$ cat config.mk
export PLATFORM = asap7
export DESIGN_NAME = figure_ctl
export DESIGN_NICKNAME = d
export VERILOG_FILES = /design/src/rtl/figure_pkg.sv /design/src/rtl/btn_sync.sv /design/src/rtl/figure_ctl.sv
export SDC_FILE = /design/constraint.sdc
export NUM_CORES = 1
export LEC_CHECK = 0
export ABC_AREA = 1
export CORE_MARGIN = 1
export CORE_UTILIZATION = 68
export CORNER = TC
export DETAILED_ROUTE_END_ITERATION = 10
export DONT_BUFFER_PORTS = 1
export PLACE_DENSITY = 0.87
export SYNTH_ARGS = -nofsm -noshare
export SYNTH_HDL_FRONTEND = slang
export SYNTH_SLANG_ARGS = --single-unit
$ cat constraint.sdc
# times in ps, capacitances in fF
create_clock -name clk -period 510 [get_ports clk]
set_clock_uncertainty 15 [all_clocks]
set_input_delay 76.5 -clock clk [delete_from_list [all_inputs] [get_ports clk]]
set_output_delay 76.5 -clock clk [all_outputs]
set_load 1 [all_outputs]
$ cat src/rtl/figure_pkg.sv
// figure_pkg -- shared definitions for the figure controller.
//   figure_state_t : controller state (IDLE, STAND, RISE, FALL)
//   SPRITE_W/H, SCALE : sprite geometry (26x26 source pixels drawn at 2x)
//   SCREEN_W/H : visible screen size in pixels
//   POS_W : width of the position registers fed to the sprite drawer
package figure_pkg;

    typedef enum logic [1:0] {
        ST_IDLE  = 2'd0,
        ST_STAND = 2'd1,
        ST_RISE  = 2'd2,
        ST_FALL  = 2'd3
    } figure_state_t;

    localparam int SPRITE_W = 26;
    localparam int SPRITE_H = 26;
    localparam int SCALE    = 2;
    localparam int SCREEN_W = 1024;
    localparam int SCREEN_H = 768;
    localparam int POS_W    = 12;

endpackage

$ cat src/rtl/btn_sync.sv
// btn_sync -- two-flop synchronizer for asynchronous level inputs.
//   clk      : destination clock
//   rst_n    : asynchronous active-low reset, clears both flop stages
//   async_in : WIDTH asynchronous level signals
//   sync_out : the same signals, two clk edges later, safe to use in clk domain
module btn_sync #(
    parameter int WIDTH = 1
) (
    input  logic             clk,
    input  logic             rst_n,
    input  logic [WIDTH-1:0] async_in,
    output logic [WIDTH-1:0] sync_out
);

    logic [WIDTH-1:0] meta_q;
    logic [WIDTH-1:0] meta_d;
    logic [WIDTH-1:0] sync_q;
    logic [WIDTH-1:0] sync_d;

    always_comb begin
        meta_d = async_in;
        sync_d = meta_q;
    end

    // One independent two-stage chain per bit; bits are never combined
    // before the second stage, so no cross-bit skew assumptions are made.
    for (genvar gi = 0; gi < WIDTH; gi++) begin : g_chain
        always_ff @(posedge clk or negedge rst_n) begin
            if (!rst_n) begin
                meta_q[gi] <= 1'b0;
                sync_q[gi] <= 1'b0;
            end else begin
                meta_q[gi] <= meta_d[gi];
                sync_q[gi] <= sync_d[gi];
            end
        end
    end

    assign sync_out = sync_q;

endmodule

$ cat src/rtl/figure_ctl.sv
// figure_ctl -- movement controller for the player figure sprite.
// Advances one step per frame: walks left/right, jumps (fixed-length rise
// followed by a fall until a platform is hit) and returns to the spawn
// point whenever the game is not running.
// Build option: define FIGURE_CTL_SCREEN_WRAP_EN to make the figure wrap
// around the horizontal screen edges instead of stopping at them.
// Ports:
//   clk, rst_n         : clock, asynchronous active-low reset
//   frame_tick         : one-cycle pulse per frame; state moves only then
//   btn_left/right/jump: asynchronous level buttons (synchronized inside)
//   on_ground          : platform below the figure, valid at frame_tick
//   start_game         : level, game running
//   rect_posx/posy     : registered top-left position of the figure
//   airborne           : registered, high while rising or falling
module figure_ctl
    import figure_pkg::*;
#(
    parameter int X_START     = 100,
    parameter int Y_START     = 600,
    parameter int X_MAX       = SCREEN_W - SPRITE_W * SCALE,
    parameter int Y_MAX       = SCREEN_H - SPRITE_H * SCALE,
    parameter int STEP_X      = 4,
    parameter int STEP_Y      = 6,
    parameter int JUMP_FRAMES = 16
) (
    input  logic              clk,
    input  logic              rst_n,
    input  logic              frame_tick,
    input  logic              btn_left,
    input  logic              btn_right,
    input  logic              btn_jump,
    input  logic              on_ground,
    input  logic              start_game,
    output logic [POS_W-1:0]  rect_posx,
    output logic [POS_W-1:0]  rect_posy,
    output logic              airborne
);

    localparam int CNT_W = (JUMP_FRAMES > 1) ? $clog2(JUMP_FRAMES) : 1;

    localparam logic [POS_W-1:0] X_SPAWN   = POS_W'(X_START);
    localparam logic [POS_W-1:0] Y_SPAWN   = POS_W'(Y_START);
    localparam logic [POS_W-1:0] X_LIMIT   = POS_W'(X_MAX);
    localparam logic [POS_W-1:0] Y_LIMIT   = POS_W'(Y_MAX);
    localparam logic [CNT_W-1:0] CNT_LOAD  = CNT_W'(JUMP_FRAMES - 1);

    // ---------------- button synchronization ----------------
    logic [2:0] btn_raw;
    logic [2:0] btn_s;
    logic       left_s;
    logic       right_s;
    logic       jump_s;

    assign btn_raw = {btn_jump, btn_right, btn_left};

    btn_sync #(
        .WIDTH (3)
    ) u_btn_sync (
        .clk      (clk),
        .rst_n    (rst_n),
        .async_in (btn_raw),
        .sync_out (btn_s)
    );

    assign left_s  = btn_s[0];
    assign right_s = btn_s[1];
    assign jump_s  = btn_s[2];

    // ---------------- state ----------------
    figure_state_t    state_q, state_d;
    logic [POS_W-1:0] x_q, x_d;
    logic [POS_W-1:0] y_q, y_d;
    logic [CNT_W-1:0] cnt_q, cnt_d;
    logic             airborne_q, airborne_d;

    // ---------------- horizontal step ----------------
    // One extra bit on the intermediates so an underflow shows up as bit 12
    // and an overflow past X_MAX can be compared without truncation.
    logic [POS_W:0]   x_left_w;
    logic [POS_W:0]   x_right_w;
    logic [POS_W-1:0] x_step;

    always_comb begin
        x_left_w  = {1'b0, x_q} - (POS_W+1)'(STEP_X);
        x_right_w = {1'b0, x_q} + (POS_W+1)'(STEP_X);
        x_step    = x_q;
        if (left_s && !right_s) begin
            if (x_left_w[POS_W]) begin
`ifdef FIGURE_CTL_SCREEN_WRAP_EN
                x_step = X_LIMIT;
`else
                x_step = '0;
`endif
            end else begin
                x_step = x_left_w[POS_W-1:0];
            end
        end else if (right_s && !left_s) begin
            if (x_right_w > (POS_W+1)'(X_MAX)) begin
`ifdef FIGURE_CTL_SCREEN_WRAP_EN
                x_step = '0;
`else
                x_step = X_LIMIT;
`endif
            end else begin
                x_step = x_right_w[POS_W-1:0];
            end
        end
    end

    // ---------------- vertical step (always saturating) ----------------
    logic [POS_W:0]   y_down_w;
    logic [POS_W-1:0] y_up;
    logic [POS_W-1:0] y_down;

    always_comb begin
        y_down_w = {1'b0, y_q} + (POS_W+1)'(STEP_Y);
        y_up     = (y_q < POS_W'(STEP_Y)) ? '0 : (y_q - POS_W'(STEP_Y));
        y_down   = (y_down_w > (POS_W+1)'(Y_MAX)) ? Y_LIMIT : y_down_w[POS_W-1:0];
    end

    // ---------------- next state ----------------
    always_comb begin
        state_d = state_q;
        x_d     = x_q;
        y_d     = y_q;
        cnt_d   = cnt_q;

        if (frame_tick) begin
            if (!start_game) begin
                state_d = ST_IDLE;
                x_d     = X_SPAWN;
                y_d     = Y_SPAWN;
                cnt_d   = '0;
            end else begin
                case (state_q)
                    ST_IDLE: begin
                        state_d = ST_STAND;
                    end
                    ST_STAND: begin
                        x_d = x_step;
                        // The transition frame itself does not move Y, so the
                        // counter covers exactly JUMP_FRAMES rising steps.
                        if (jump_s) begin
                            state_d = ST_RISE;
                            cnt_d   = CNT_LOAD;
                        end else if (!on_ground) begin
                            state_d = ST_FALL;
                        end
                    end
                    ST_RISE: begin
                        x_d = x_step;
                        y_d = y_up;
                        if (cnt_q == '0) begin
                            state_d = ST_FALL;
                        end else begin
                            cnt_d = cnt_q - 1'b1;
                        end
                    end
                    ST_FALL: begin
                        x_d = x_step;
                        if (on_ground) begin
                            state_d = ST_STAND;
                        end else begin
                            y_d = y_down;
                        end
                    end
                    default: begin
                        state_d = ST_IDLE;
                    end
                endcase
            end
        end

        airborne_d = (state_d == ST_RISE) || (state_d == ST_FALL);
    end

    always_ff @(posedge clk or negedge rst_n) begin
        if (!rst_n) begin
            state_q    <= ST_IDLE;
            x_q        <= X_SPAWN;
            y_q        <= Y_SPAWN;
            cnt_q      <= '0;
            airborne_q <= 1'b0;
        end else begin
            state_q    <= state_d;
            x_q        <= x_d;
            y_q        <= y_d;
            cnt_q      <= cnt_d;
            airborne_q <= airborne_d;
        end
    end

    assign rect_posx = x_q;
    assign rect_posy = y_q;
    assign airborne  = airborne_q;

endmodule

* Yosys cells after proc, flatten, opt, wreduce, memory -nomap -nowiden
Index checks and enable logic that the tools add are counted.
** Operators by class
- Add/sub/neg operators :: 5
- Magnitude comparators :: 3
- Equal/unequal tests :: 12
- Mux-type cells :: 22
- Reduce and logical (&&, ||, !) cells :: 11
** Operators by type and width (number)
- 12-bit two-way mux :: 10
- 12-bit by 3-bit adder with 13-bit output, second input constant :: 2
- 13-bit by 10-bit > comparator with 1-bit output, second input constant :: 2
- 12-bit one-hot mux with 2 select lines :: 1
- 12-bit by 3-bit subtractor with 13-bit output, second input constant :: 1
- 12-bit by 3-bit less-than comparator with 1-bit output, second input constant :: 1
- 2-bit two-way mux :: 6
- 4-bit two-way mux :: 3
- 12-bit by 3-bit subtractor with 12-bit output, second input constant :: 1
- 3-bit by 1-bit != test with 1-bit output, second input constant :: 3
- 2-bit equality test, second input constant :: 4
- 2-bit one-hot mux with 4 select lines :: 1
- 4-bit one-hot mux with 2 select lines :: 1
- 3-bit != test, second input constant :: 2
- 3-bit AND reduction :: 2
- 4-bit logical NOT :: 1
- 4-bit AND reduction :: 1
- 4-bit by 1-bit subtractor with 4-bit output, second input constant :: 1
- 3-bit by 2-bit != test with 1-bit output, second input constant :: 1
- 3-bit OR reduction :: 1
- 2-bit by 1-bit equality test with 1-bit output, second input constant :: 1
- 1-bit logical AND :: 2
- 1-bit logical NOT :: 2
- 2-bit logical NOT :: 1
- 2 further kinds :: 2
** Word-level totals
- Flip-flop bits (word level) :: 37
- Bits of input ports :: 8
- Output and inout port bits :: 25
- Word-level logic and storage cells :: 64

* Logic depth before layout (Yosys ltp)
Gate-level depths: netlist (run 1).
- Word-level depth :: 7
- Depth in mapped cells :: 11

* Modules after synthesis
A second synthesis (run 1) with hierarchy kept.
** Unflattened totals
- Cell total of the unflattened synthesis :: 304
- Area, all modules :: 39.118 um2
** Modules (own cells, without submodules)
- figure_ctl :: instances 1, cells each 291, area an instance 36.363 um2, sequential area each 10.235 um2
- btn_sync :: instances 1, cells each 13, area an instance 2.756 um2, sequential area each 2.274 um2

* Worst setup path after synthesis (run 1)
OpenSTA, ideal clock, no wires.
- Path kind :: register to register
- Start :: register y_q[2] (netlist: rect_posy[2])
- End :: register y_q[3] (netlist: rect_posy[3])
- Library setup time :: 27.9 ps
- Arrival :: 268.4 ps
- Data required time :: 467.1 ps
- Slack :: 198.7 ps
- Stages on the path, launching flop included :: 10
- Path buffers :: 0
- Cells stage by stage :: DFFASRHQNx1 NAND2x2 NAND2x2 NOR3x2 NAND2x2 XOR2x1 AOI21x1 NAND2x1 NAND2x1 AOI21x1
** On the way
- Word-level cells in the longest chain between the ends :: 6
- Elaborated cells between the ends (all ways) :: 9
- Those cells by class :: 2 x add/sub; 2 x order compare; 5 x mux
** Ends and longest elaborated chain
- start, declared :: line figure_ctl.sv:72 : logic [POS_W-1:0] y_q, y_d;
- start signal, assigned :: line figure_ctl.sv:187 : y_q <= y_d;
- 12-bit by 3-bit adder with 13-bit output :: line figure_ctl.sv:116 : y_down_w = {1'b0, y_q} + (POS_W+1)'(STEP_Y);
- 13-bit by 10-bit > comparator with 1-bit output :: line figure_ctl.sv:118 : y_down = (y_down_w > (POS_W+1)'(Y_MAX)) ? Y_LIMIT : y_down_w[POS_W-1:0];
- 12-bit two-way mux :: line figure_ctl.sv:118
- 12-bit two-way mux :: line figure_ctl.sv:161 : if (on_ground) begin
- 12-bit one-hot mux with 2 select lines * :: line figure_ctl.sv:135 : case (state_q)
- 12-bit two-way mux * :: line figure_ctl.sv:129 : if (!start_game) begin
Every way passes the cells marked *; elsewhere a longest branch is shown, timed or not. The select of a mux whose other input is x is not followed.
A chain may end at the register's enable or synchronous reset.

* Worst setup path after layout (run 1)
- Start :: register y_q[1] (netlist: rect_posy[1])
- End :: register y_q[3] (netlist: rect_posy[3])
The elaborated chain is that of the path after synthesis.

==> results of run 1 <==
## layer usage
metal,wire length (um),part of all wire [%]
M2,232,35
M3,299,46
M4,97,15
M5,25,3.8
M6,0,0
M7,0,0
## synthesized netlist by cell type (all sizes together) (3+ instances only)
cell	number	area (um2)
NAND3	12	2.06
DFFASRHQN	33	12.5
AOI21	19	2.22
OR3	7	0.612
AO21	15	1.31
XOR2	12	1.95
INV	48	2.20
OAI22	8	1.17
NOR3	3	0.612
AND3	12	1.05
OAI21	23	2.68
AND2	13	1.14
NAND2	29	2.83
NOR2	38	3.38
OA21	10	1.02
BUF	14	1.41
## how the worst min path moves through the flow
stage / end / slack [ps] / depth (start not counted)
floorplan: u_btn_sync.sync_out[0]$_DFF_PN0_ / 32 / 1
global placement: u_btn_sync.sync_out[0]$_DFF_PN0_ / 32 / 1
detailed placement: u_btn_sync.sync_out[1]$_DFF_PN0_ / 33 / 1
CTS: u_btn_sync.meta_q[1]$_DFF_PN0_ / 0.7 / 1
global route: rect_posy[1]$_DFFE_PN0P_ / 1 / 2
finish: rect_posy[1]$_DFFE_PN0P_ / 5 / 2
## cells by family after synthesis
kind of cell              count (synthesis)
AOI/OAI and AO/OA                        78
xor gates and xnor gates                 13
buffers and inverters                    62
DFF                                      33
other                                     2
and+or+nand+nor                         117
## stage by stage
| stage | utilization [%] | setup slack [ps] |
|---|---|---|
| after floorplan | - | 199 |
| after global placement | 74.5 | 153 |
| after detailed placement | 74.5 | 154 |
| after CTS | 76.3 | 156 |
| after global routing | 76.7 | 139 |
| final | 76.7 | 152 |
## timing repair
action                                 4_1_cts  5_1_grt
hold buffers                                 5        3
endpoints found under the hold margin       37        3
setup endpoints to repair                    0        0
## critical path, cell delays in order (launching register included)
cell                     delay (ps)
DFFASRHQNx1_ASAP7_75t_R          97
OAI21x1_ASAP7_75t_R              43
NOR2x1_ASAP7_75t_R               32
NAND3x1_ASAP7_75t_R              27
NOR2x1_ASAP7_75t_R               28
NAND3x1_ASAP7_75t_R              24
NOR2x1_ASAP7_75t_R               29
AOI21x1_ASAP7_75t_R              19
NAND2x1_ASAP7_75t_R              13
AOI21x1_ASAP7_75t_R              13
## power by group
part	switching, mW	internal [mW]
registers	0.0134	0.0663
clock network	0.0290	0.0130
logic	0.0475	0.0296
total	0.0899	0.109
## sequential cells by signal, summed over array words and instances (netlist names)
register,cells
u_btn_sync.sync_out,3
airborne,1
state_q,1
cnt_q,4
rect_posx,10
rect_posy,11
u_btn_sync.meta_q,3
## layout make-up
type                            instances  share of cell area (%)
Clock buffer                            5                   0.869
Clock inverter                          3                   0.625
Timing Repair Buffer                    8                    1.39
Tap cell                               54                    3.75
Multi-Input combinational cell        208                    54.6
Inverter                               48                    5.25
Tie cell                               36                    3.75
Sequential cell                        33                    29.8
## layout by cell type, fill, tap and decap left out, types with 2 or more instances in the layout
| cell type | Yosys | routed |
|---|---|---|
| XOR2x2_ASAP7_75t_R | 10 | 10 |
| INVx2_ASAP7_75t_R | 5 | 5 |
| INVx1_ASAP7_75t_R | 42 | 42 |
| INVx3_ASAP7_75t_R | 1 | 2 |
| DFFASRHQNx1_ASAP7_75t_R | 33 | 33 |
| NAND2x1_ASAP7_75t_R | 24 | 24 |
| AO21x1_ASAP7_75t_R | 15 | 15 |
| AND2x2_ASAP7_75t_R | 13 | 13 |
| TIEHIx1_ASAP7_75t_R | 1 | 33 |
| OA21x2_ASAP7_75t_R | 10 | 10 |
| AOI21x1_ASAP7_75t_R | 19 | 19 |
| AND3x1_ASAP7_75t_R | 12 | 12 |
| NAND3x1_ASAP7_75t_R | 11 | 11 |
| NOR2x1_ASAP7_75t_R | 37 | 37 |
| XOR2x1_ASAP7_75t_R | 2 | 2 |
| OAI22x1_ASAP7_75t_R | 8 | 8 |
| OAI21x1_ASAP7_75t_R | 23 | 23 |
| NOR3x1_ASAP7_75t_R | 2 | 2 |
| BUFx2_ASAP7_75t_R | 7 | 13 |
| NAND2x2_ASAP7_75t_R | 5 | 5 |
| TIELOx1_ASAP7_75t_R | 1 | 3 |
| OR3x1_ASAP7_75t_R | 7 | 7 |
==> run summary, run 1 <==
For this run, the detailed router's first-pass iteration total came to 4. Pin placement for this block handled 33 I/O pins. The kind of capture point of the worst setup path is a flop. The violation count after the first detailed-route iteration came out at 34. Of the total synthesized cell area, the portion taken by AND, OR, NAND and NOR gates is 30.6%.

For the worst setup path, the data arrival time is 380 ps. For this block, the routed nets add up to 654 um of wire. The worst register-to-register path ends at rect_posy[3]$_DFFE_PN1P_. Clock-pin slew was measured on the worst setup and hold paths at between 30 and 40 ps. TritonCTS built the clock tree. The worst relative slew slack came out at 52.0%.

The number of levels in the clock H-tree is 2. The sequential cells in the finished layout cover a total of ~13 um2. The xor-xnor portion of the synthesized cell area came out at roughly 5.4%. The number of buffers added by the clock tree synthesis step came out at 5. The launch point of the worst path is rect_posy[1]$_DFFE_PN0P_. The max-slew violation total from the final report is 0. The detail-routed via count per cell is approximately 6.7. The overall fraction of global-route tracks in use came out at 9.43%.

The average size of a mapped cell is 0.128 um2. Dividing the detail-routed wire length by the instance count gives 1.66 um. After the last flow step, the layout net total stands at 348.

The total of max-cap violations is 0. The critical path in this run is classified as flop to flop. The number of setup violations in the final report is 0. The design draws 0.199 mW. The post-DP HPWL is 513 um. The slew at the pin with the worst max-slew slack came out at 154 ps. The count of cells in the finished layout, fillers not included, comes to slightly below 400. The area of placed instances came out at about 40 um2.

Counting every instance in the synthesized netlist gives 305. The worst-case hold slack came out at about 5.1 ps. The number of hold violations in the final report came out at 0. The global-route wire length before repair came out at 1100 um. The run finished with clean final reports. The fraction of the yosys area taken by sequential cells is 32.0%. The critical path ends at rect_posy[3]$_DFFE_PN1P_. The number of diodes came out at 0. The most utilized layer in the global route result is M2. Along the worst path, the maximum fanout reaches 6. The number of warnings issued by yosys came out at 1. The worst setup path is launched from a flop. The number of global-route vias before repair came out at 2492. For this run, the leading register cell type out of synthesis is DFFASRHQNx1_ASAP7_75t_R.

The via count is 2644. The cell at the root of the clock tree is BUFx2_ASAP7_75t_R. The leakage component of the power is 30.9 nW.

The start point of the worst min-delay path is start_game. Setup slack on the worst reg-to-reg path comes out at 152 ps. The count of fill cells added during filler insertion came out at 292. The shortest period the worst path allows is 358 ps. The later pin in the worst-skew pair is clocked with a latency of between 50 and 60 ps. The maximum vdd drop came out at 0.00146 V.

From left edge to right edge, the die measures 9.58 um. The total DRC errors in the routed layout is 0. The layout-stage area growth over the synthesis result came out at 7.31%. The maximum clock frequency came out at 2790 MHz. The total of buffers placed on input and output ports is 0.

The die is 9.58 um tall. The worst hold path belongs to the class input port to flop. Setup repair after global routing left no endpoint under its margin.

Of the total synthesized cell area, the portion taken by full adders, half adders and majority gates is 0%. After synthesis, the largest family of logic cells by area is simple AND/OR/NAND/NOR gates. The data required time of the critical path is 532 ps. The fraction of the cycle the final worst path needs is 70.3%. The final estimated routing congestion in global placement is 0.573.

For this run, global-route usage on M2 was measured as 22.0%. The core footprint came out at 54.7 um2. The M3 track demand over resource came out at 17.7%. The floorplan step defined a die boundary enclosing a little over 90 um2. The initialized floorplan defines 27 standard-cell rows. The ratio of cells with drive above 1 in the final layout came out at 19.6%. The multi-input combinational cell area came out at ~23 um2.

Once detail routing completed, the nets flagged for antenna violations numbered 0. The number of cells after detailed placement came out at 379. The synthesized cell area is 39.1 um2. In this run the power density over the cells is between 4000 and 5000 nW/um2. The clock sink total came out at 33. The initial cell density of the core is 71.5%.

Synthesis inferred 33 register bits. The number of distinct library cell variants in the gate-level netlist after synthesis came out at 36. The global routing M4 resource utilization is 3.97%.

In this run the critical register-to-register path is launched from rect_posy[1]$_DFFE_PN0P_. The post-CTS setup buffer count is 0. The design area is 42.0 um2. Counting flops with an async set or reset pin after synthesis yields a share of 100%.

The total overflow left after global routing is 0. Entering global routing, the biggest net connects 34 pins. The quantity of gates resized following cts came out at 0. The complex-gate fraction of the synthesized area is a little under a quarter. The number of buffers on the longest clock path is 2.

For the final routed database, the setup TNS stands at 0 ps. The worst reg2reg path depth is 9.
No activity file was read; power rests on OpenSTA's default activity.
==> run 2: changes to the inputs <==
- CORE_UTILIZATION: 68 -> 57
- PLACE_DENSITY: 0.87 -> 0.78
- clock period: 510 -> 305 ps (I/O delays scaled with it)
==> run 2 against run 1 <==
Net effect:
- sequential power up 59%
- hold slack got worse by 2.5 ps
- register-to-register slack got worse by 160 ps
- power rose by 85%
- the run now ends with setup timing unresolved
- worst setup slack lost 160 ps
- via count up 5.3%
- largest power group is now combinational logic
- global-route usage shrank 0.88 points
- largest cell class unchanged
- clock-buffer cell count up 2
==> run summary, run 2 (synthesis gave the netlist of run 1 again) <==
TritonCTS built the clock tree. Measured along the x axis, the die boundary spans roughly 10 um. The number of hold violations in the final report came out at 0.

After detailed routing, the average wire length per cell comes to 1.61 um. The power density relative to cell area is 7870 nW/um2. The final layout net count is between 300 and 400.

The repair_antennas step left the layout with diodes totalling 0. The post-DP HPWL is approximately 570 um. Timing would allow up to 3180 MHz. The routed length on M4 is 69 um. Excluding fillers, the count of instances in the completed layout stands at 452. The die height came out at 10.3 um. The first global-routing pass estimated 1190 um of wire. The worst path setup slack after routing is -9.34 ps. The detail-routed via count per cell is 6.16. The total design power is 0.367 mW.

The setup total negative slack came out at -63.7 ps. The kind of capture point of the worst setup path is a flop. At the end of the flow the core is filled with cells to a little over two thirds.

The via count is 2784. The max-slew violation total from the final report came out at 0. After detailed routing, the number of remaining DRC violations is 0. The number of global-route vias before repair was between 2000 and 3000. The H-tree was split into 2 levels. The clock sink total came out at 33. The shortest period the worst path allows is 314 ps. Setup violations remaining at the end of the flow were counted as 11. The amount of wire on M3 after detailed routing is 360 um. The largest individual stage delay along the critical path comes from the cell DFFASRHQNx1_ASAP7_75t_R. The total number of placement rows came out at 30. Entering global routing, the biggest net connects 34 pins. The maximum vdd drop came out at between 0.002 and 0.0025 V. The data arrival time of the critical path is 333 ps.

The design area came out at 46.6 um2. The peak per-stage delay on the critical path came out at 80 ps. Clock tree synthesis inserted a total of 5 buffers. After detailed placement, the total cell area comes to around 45 um2. The fraction of the cycle the final worst path needs is 103%. For this design the static power due to leakage is 39.3 nW. The core region is 66.5 um2. The ratio of cells with drive above 1 in the final layout came out at 30.4%.

Walking the worst path, the cells encountered are BUFx6f -> OAI21x1 -> NOR2x1 -> NAND3x1 -> NOR2x1 -> NAND3x1 -> NOR2x1 -> OAI21x1 -> NAND2x1 -> AOI21x1. The number of cells after detailed placement came out at ~430. The clock insertion delay at the later pin of the skew report came out at 53 ps. The slew at the pin with the worst max-slew slack is 162 ps.

The overflow left after global routing came out at 0. In this run the number of cells on the critical path is 10. Leaving out fill and tap cells, the most frequent cells in the layout are BUFx3_ASAP7_75t_R, INVx1_ASAP7_75t_R, NOR2x1_ASAP7_75t_R.

The die covers around 110 um2. The overall fraction of global-route tracks in use came out at 8.55%. The worst setup path is of the flop to flop kind.

From synthesis to final layout, the design area changed by 19.2%. The M2 wire length is 268 um. The total I/O pin count is 33. The min-delay analysis places its worst path in the category input port to flop. The buffering stage count on the worst path with inverters included came out at 1. The cell seen most often among critical-path stages is NOR2x1_ASAP7_75t_R. The worst relative slew slack is 49.3%. The library cell used most frequently in the layout, excluding fill and tap cells, is BUFx3_ASAP7_75t_R. The cell sitting at the root of the clock tree is a BUFx2_ASAP7_75t_R. The total of buffers placed on input and output ports came out at 0.

The number of search-and-repair iterations in the first detailed-routing pass came out at 4. After the first detailed-routing iteration, the DRC count stood at 38. The instance count along the most critical hold path came out at 3. Setup repair after global routing could not meet its margin everywhere. Summed over all layers, the routed wires come to 727 um. The flow ran to the end, but the final reports show violations.

The number of flip-flops in the largest register is 11. At the placement stage, the worst setup path has a slack of -13.5 ps. The initial cell density of the core is 58.8%. The clock slew at the register clock pins of the worst setup and hold paths is 33 ps.

Routability-driven placement finished with a final weighted congestion of 0.578. The worst reg2reg path depth came out at 10. The number of nets still failing antenna checks after routing is 0.

The data required time of the critical path is 324 ps. The total of max-cap violations came out at 0. The kind of start point of the critical path is a flop. The worst-case hold slack came out at 2.64 ps. The checks that failed: setup timing. The largest delay contributor family on the critical path is simple AND/OR/NAND/NOR gates. The number of buffers on the longest clock path is 2. The biggest fanout along the worst timing path is 4.
run 2: cell types whose count changed in the layout (fill, tap and decap cells not counted), sizes merged:
cell,previous run,this run
BUF,13,66
INV,51,49
run 2: repair_timing:
action                     4_1_cts  5_1_grt
setup endpoints to repair       11       11
pin swaps                       11        5
hold buffers                    13        2
setup buffers                    2        0
hold endpoints to repair        41        4
resized for setup                1        0
run 2: tightest hold or removal path, delay by kind of cell:
| family | cells | cell delay, ps |
|---|---|---|
| buffers and inverters | 2 | 35 |
| AO/OA/AOI/OAI | 1 | 9 |
run 2: cell type report:
class | instances | area, um2
fillers | 361 | 19.9
clock buffers | 7 | 0.612
inverters | 48 | 2.22
repair buffers | 59 | 5.00
flip-flops and latches | 33 | 12.5
tie cells | 36 | 1.57
well taps | 60 | 1.75
clock inverters | 1 | 0.0729
multi-input cells | 208 | 22.9
run 2: final timing paths:
| check | startpoint | to | slack (ps) |
|---|---|---|---|
| setup / recovery | rect_posy[3]$_DFFE_PN1P_ | rect_posy[6]$_DFFE_PN1P_ | -9 |
| hold / removal | frame_tick | airborne$_DFFE_PN0P_ | 3 |
| setup reg to reg | rect_posy[3]$_DFFE_PN1P_ | rect_posy[6]$_DFFE_PN1P_ | -9 |
| hold reg to reg | u_btn_sync.meta_q[1]$_DFF_PN0_ | u_btn_sync.sync_out[1]$_DFF_PN0_ | 31 |
| max in group asynchronous | rst_n | rect_posx[2]$_DFFE_PN1P_ | 181 |
| min in group asynchronous | rst_n | rect_posy[8]$_DFFE_PN0P_ | 14 |
run 2: report_power, final:
part           switching, mW  internal (mW)
Combinational         0.0911         0.0709
Clock                 0.0456         0.0322
Sequential            0.0165          0.111
Total                  0.153          0.214
run 2: routing by layer:
| metal | track usage [%] | vias up | part of all wire (%) |
|---|---|---|---|
| M7 | 0 | - | 0 |
| M6 | 0 | 0 | 0 |
| M5 | 2.84 | 0 | 4.0 |
| M4 | 2.66 | 35 | 9.5 |
| M3 | 17.3 | 141 | 50 |
| M2 | 18.9 | 1499 | 37 |
| M1 | - | 1109 | - |
==> run 3: changes to the inputs <==
- ABC_AREA: 1 -> not set
- MAX_ROUTING_LAYER: not set -> M5
==> run 3 against run 2 <==
Net effect:
- the run now ends clean
- global-route usage is 3.4 points higher
- combinational power fell by 9.9%
- largest cell class unchanged
- critical path type unchanged
- clock power decreased by 12%
- critical endpoint is now rect_posx[8]$_DFFE_PN0P_
- first-iteration DRC count grew 34%
- utilization decreased by 4.3 points
- power decreased by 6.2%
- final area fell by 12%
==> run summary, run 3 <==
The run finished with clean final reports. The worst setup path is captured at a flop. Measured along the x axis, the die boundary spans 10.0 um.

The die height came out at 10.0 um. The synthesized instance count is between 200 and 300. The setup total negative slack is 0 ps.

The number of distinct library cell variants in the gate-level netlist after synthesis is 40. Yosys attributes the largest share of cell area to DFFASRHQNx1_ASAP7_75t_R, OA21x2_ASAP7_75t_R, AO21x1_ASAP7_75t_R. The complex-gate fraction of the synthesized area came out at 26.9%. The data arrival time of the critical path came out at ~310 ps. The biggest fanout along the worst timing path came out at 6. The post-layout instance count excluding filler cells is 392. The overall fraction of global-route tracks in use came out at 11.9%.

The fraction of the yosys area taken by sequential cells came out at between 30% and 40%. The routed design uses about 360 um of M3 wire. The number of setup violations in the final report is 0. The synthesized netlist devotes 0% of its cell area to adder and majority cells.

The pin count of the biggest net entering global routing came out at 34. The worst path uses 93.9% of the clock period. The total DRC errors in the routed layout is 0. The area of placed instances is 39.4 um2. The overflow left after global routing is 0. The number of global-route vias before repair came out at 2557. The global-route wire length before repair came out at 1180 um.

The highest layer touched by signal routing is M5. The fraction of registers with async set/reset is 100%. The peak per-stage delay on the critical path came out at between 80 and 90 ps. The post-DP HPWL is 537 um. The portion of synthesized cell area occupied by the leading cell type is 34.3%. The first detailed-routing pass ran for 4 iterations. The total of buffers placed on input and output ports is 0.

The average size of a mapped cell is 0.129 um2. The number of levels in the clock H-tree came out at 2. The clock slew at the register clock pins of the worst setup and hold paths came out at 31 ps. The wire length reported by the detailed router came out at 720 um. The critical path is of the flop to flop type.

The multi-input combinational cell area is 20.7 um2. IR analysis of the VDD net gives a maximum drop of 0.00213 V. The detail-routed via count per cell is about 7. The buffering stage count on the worst path with inverters included came out at 0. The tightest hold path in the finished design has a slack of 3.84 ps. The congestion estimate from routability-driven global placement came to 0.617. In this run the power density over the cells is 8420 nW/um2. Across the run, the number of max-cap violations was 0.

The top cell types in the final layout, fill and taps aside, are INVx1_ASAP7_75t_R, DFFASRHQNx1_ASAP7_75t_R, TIEHIx1_ASAP7_75t_R. The initial cell density of the core came out at 58.7%. The number of buffers added by the clock tree synthesis step came out at 5. The most numerous cell type found on the critical path is AND3x1_ASAP7_75t_R. The quantity of gates resized following cts came out at 0. The max-slew violation total from the final report came out at 0. The number of hold violations in the final report is 0.

0 antenna diodes ended up in the layout. The M2 wire length came out at approximately 260 um. The critical register-to-register path startpoint is airborne$_DFFE_PN0P_. The cell with the most instances after synthesis is INVx1_ASAP7_75t_R.

The core region is about 62 um2. The number of nets still failing antenna checks after routing is 0. The total I/O pin count came out at 33. The shortest period the worst path allows is ~290 ps. The number of buffers on the longest clock path came out at 2. The largest delay contributor family on the critical path is simple AND/OR/NAND/NOR gates.

Registers take 12.5 um2. Relative to the synthesized area, the layout overhead comes to 12.1%. The leakage component of the power came out at about 32 nW. The post-synthesis register bit count is 33. After synthesis, the largest family of logic cells by area is compound AO/OA/AOI/OAI gates. The ratio of cells with drive above 1 in the final layout came out at 29.9%. The count of fill cells added during filler insertion came out at 359. The average wire per cell in the routed design came out at between 1.5 and 2 um. The worst setup path is launched from a flop. The post-synthesis share of cell area spent on and, or, nand and nor gates is 24.6%.

After synthesis, the most frequently instantiated cells are INVx1_ASAP7_75t_R, DFFASRHQNx1_ASAP7_75t_R, AO21x1_ASAP7_75t_R, AND3x1_ASAP7_75t_R, OA21x2_ASAP7_75t_R. The clock insertion delay at the later pin of the skew report is 52 ps. The via count is 2802. Data on the critical path is required at its endpoint by 327 ps. The number of flip-flops in the largest register is 11.

In this run the core area contains 29 standard-cell rows. At the end of the flow, the number of nets in the layout was 341. Clock tree synthesis found a total of 33 sinks. The most frequent standard cell in the layout excluding fill and tap cells is INVx1_ASAP7_75t_R. The synthesized netlist devotes 5.35% of its cell area to XOR and XNOR gates. The synthesized cell area came out at between 30 and 40 um2. The cell taking the most area after synthesis is DFFASRHQNx1_ASAP7_75t_R.

The first routing iteration left 51 violations. Setup repair after global routing left no endpoint under its margin. The total design power came out at 0.345 mW.

The routed length on M4 came out at 82 um. TritonCTS built the clock tree. The path class of the tightest hold or removal check is input port to async pin. The slew at the pin with the worst max-slew slack came out at 155 ps. For this run, the number of Yosys warnings is 1.

In this run the worst setup path begins at airborne$_DFFE_PN0P_. Among all stages on the critical path, the largest delay is contributed by DFFASRHQNx1_ASAP7_75t_R. The worst relative slew slack came out at 51.4%. The most used flip-flop cell after synthesis is DFFASRHQNx1_ASAP7_75t_R. The area of the die came out at 100 um2. Counting tap cells, the placed design contains a total of 371 instances.

Derived from the worst setup path, the maximum achievable clock frequency is 3490 MHz. Traced cell by cell, the critical path runs through NAND2x1 -> AND3x1 -> AND3x1 -> AO32x1 -> AO21x2. The design area came out at 40.9 um2. The tree is rooted in a BUFx2_ASAP7_75t_R.
[run 3: cell count changes after synthesis, moves of 7 or more]
cell,delta
AOI21x1_ASAP7_75t_R,-12
OAI21x1_ASAP7_75t_R,-17
INVx1_ASAP7_75t_R,-7
OAI22x1_ASAP7_75t_R,-8
OR3x1_ASAP7_75t_R,+8
AO21x1_ASAP7_75t_R,+8
AND4x1_ASAP7_75t_R,+10
XOR2x2_ASAP7_75t_R,-7
NOR2x1_ASAP7_75t_R,-31
AND3x1_ASAP7_75t_R,+9
OA21x2_ASAP7_75t_R,+11
NAND3x1_ASAP7_75t_R,-8
NAND2x1_ASAP7_75t_R,-10
[run 3: cell type report]
class                      instances  area share (%)
clock buffer                       8            1.43
inverter                          38            4.21
tap                               58            4.13
sequential                        33            30.6
timing repair buffer              26            5.10
tie                               36            3.85
multi-input combinational        193            50.7
[run 3: cell families after synthesis]
logic type,after synthesis
simple gates,96
buf+inv,54
flops,33
other cells,2
xor+xnor,12
compound gates,85
[run 3: final timing paths]
kind                                                     to  slack [ps]  cells after the start
max                                rect_posx[8]$_DFFE_PN0P_          19                      5
max reg2reg                        rect_posx[8]$_DFFE_PN0P_          19                      5
max in group asynchronous          rect_posx[5]$_DFFE_PN1P_         197                      1
min                                rect_posy[7]$_DFFE_PN0P_           4                      1
min reg2reg                u_btn_sync.sync_out[1]$_DFF_PN0_          31                      1
min in group clk                   rect_posy[8]$_DFFE_PN0P_           4                      2
[run 3: metal layers]
| layer | vias to the layer above | track usage (%) |
|---|---|---|
| M1 | 1051 | - |
| M2 | 1543 | 21.1 |
| M3 | 185 | 18.7 |
| M4 | 23 | 2.71 |
| M5 | 0 | 1.93 |
| M6 | 0 | - |
| M7 | - | - |
[run 3: where the power goes]
group	total, mW	leakage [nW]	switching (mW)	internal [mW]
registers	0.131	5.49	0.0180	0.113
logic	0.146	25.9	0.0766	0.0691
clock network	0.0682	0.546	0.0419	0.0263
total	0.345	31.9	0.136	0.208
[run 3: metrics by stage]
step / util (%) / worst slack [ps]
6_report: 65.8 / 18.6
3_5_place_dp: 63.4 / 24.8
3_3_place_gp: 63.4 / 26.0
2_1_floorplan: - / 32.7
5_1_grt: 65.8 / 11.6
4_1_cts: 65.8 / 20.0
[run 3: what timing repair did]
action,in CTS,in global routing
setup buffers,0,0
endpoints found under the hold margin,41,0
endpoints found under the setup margin,0,0
hold buffers,13,0
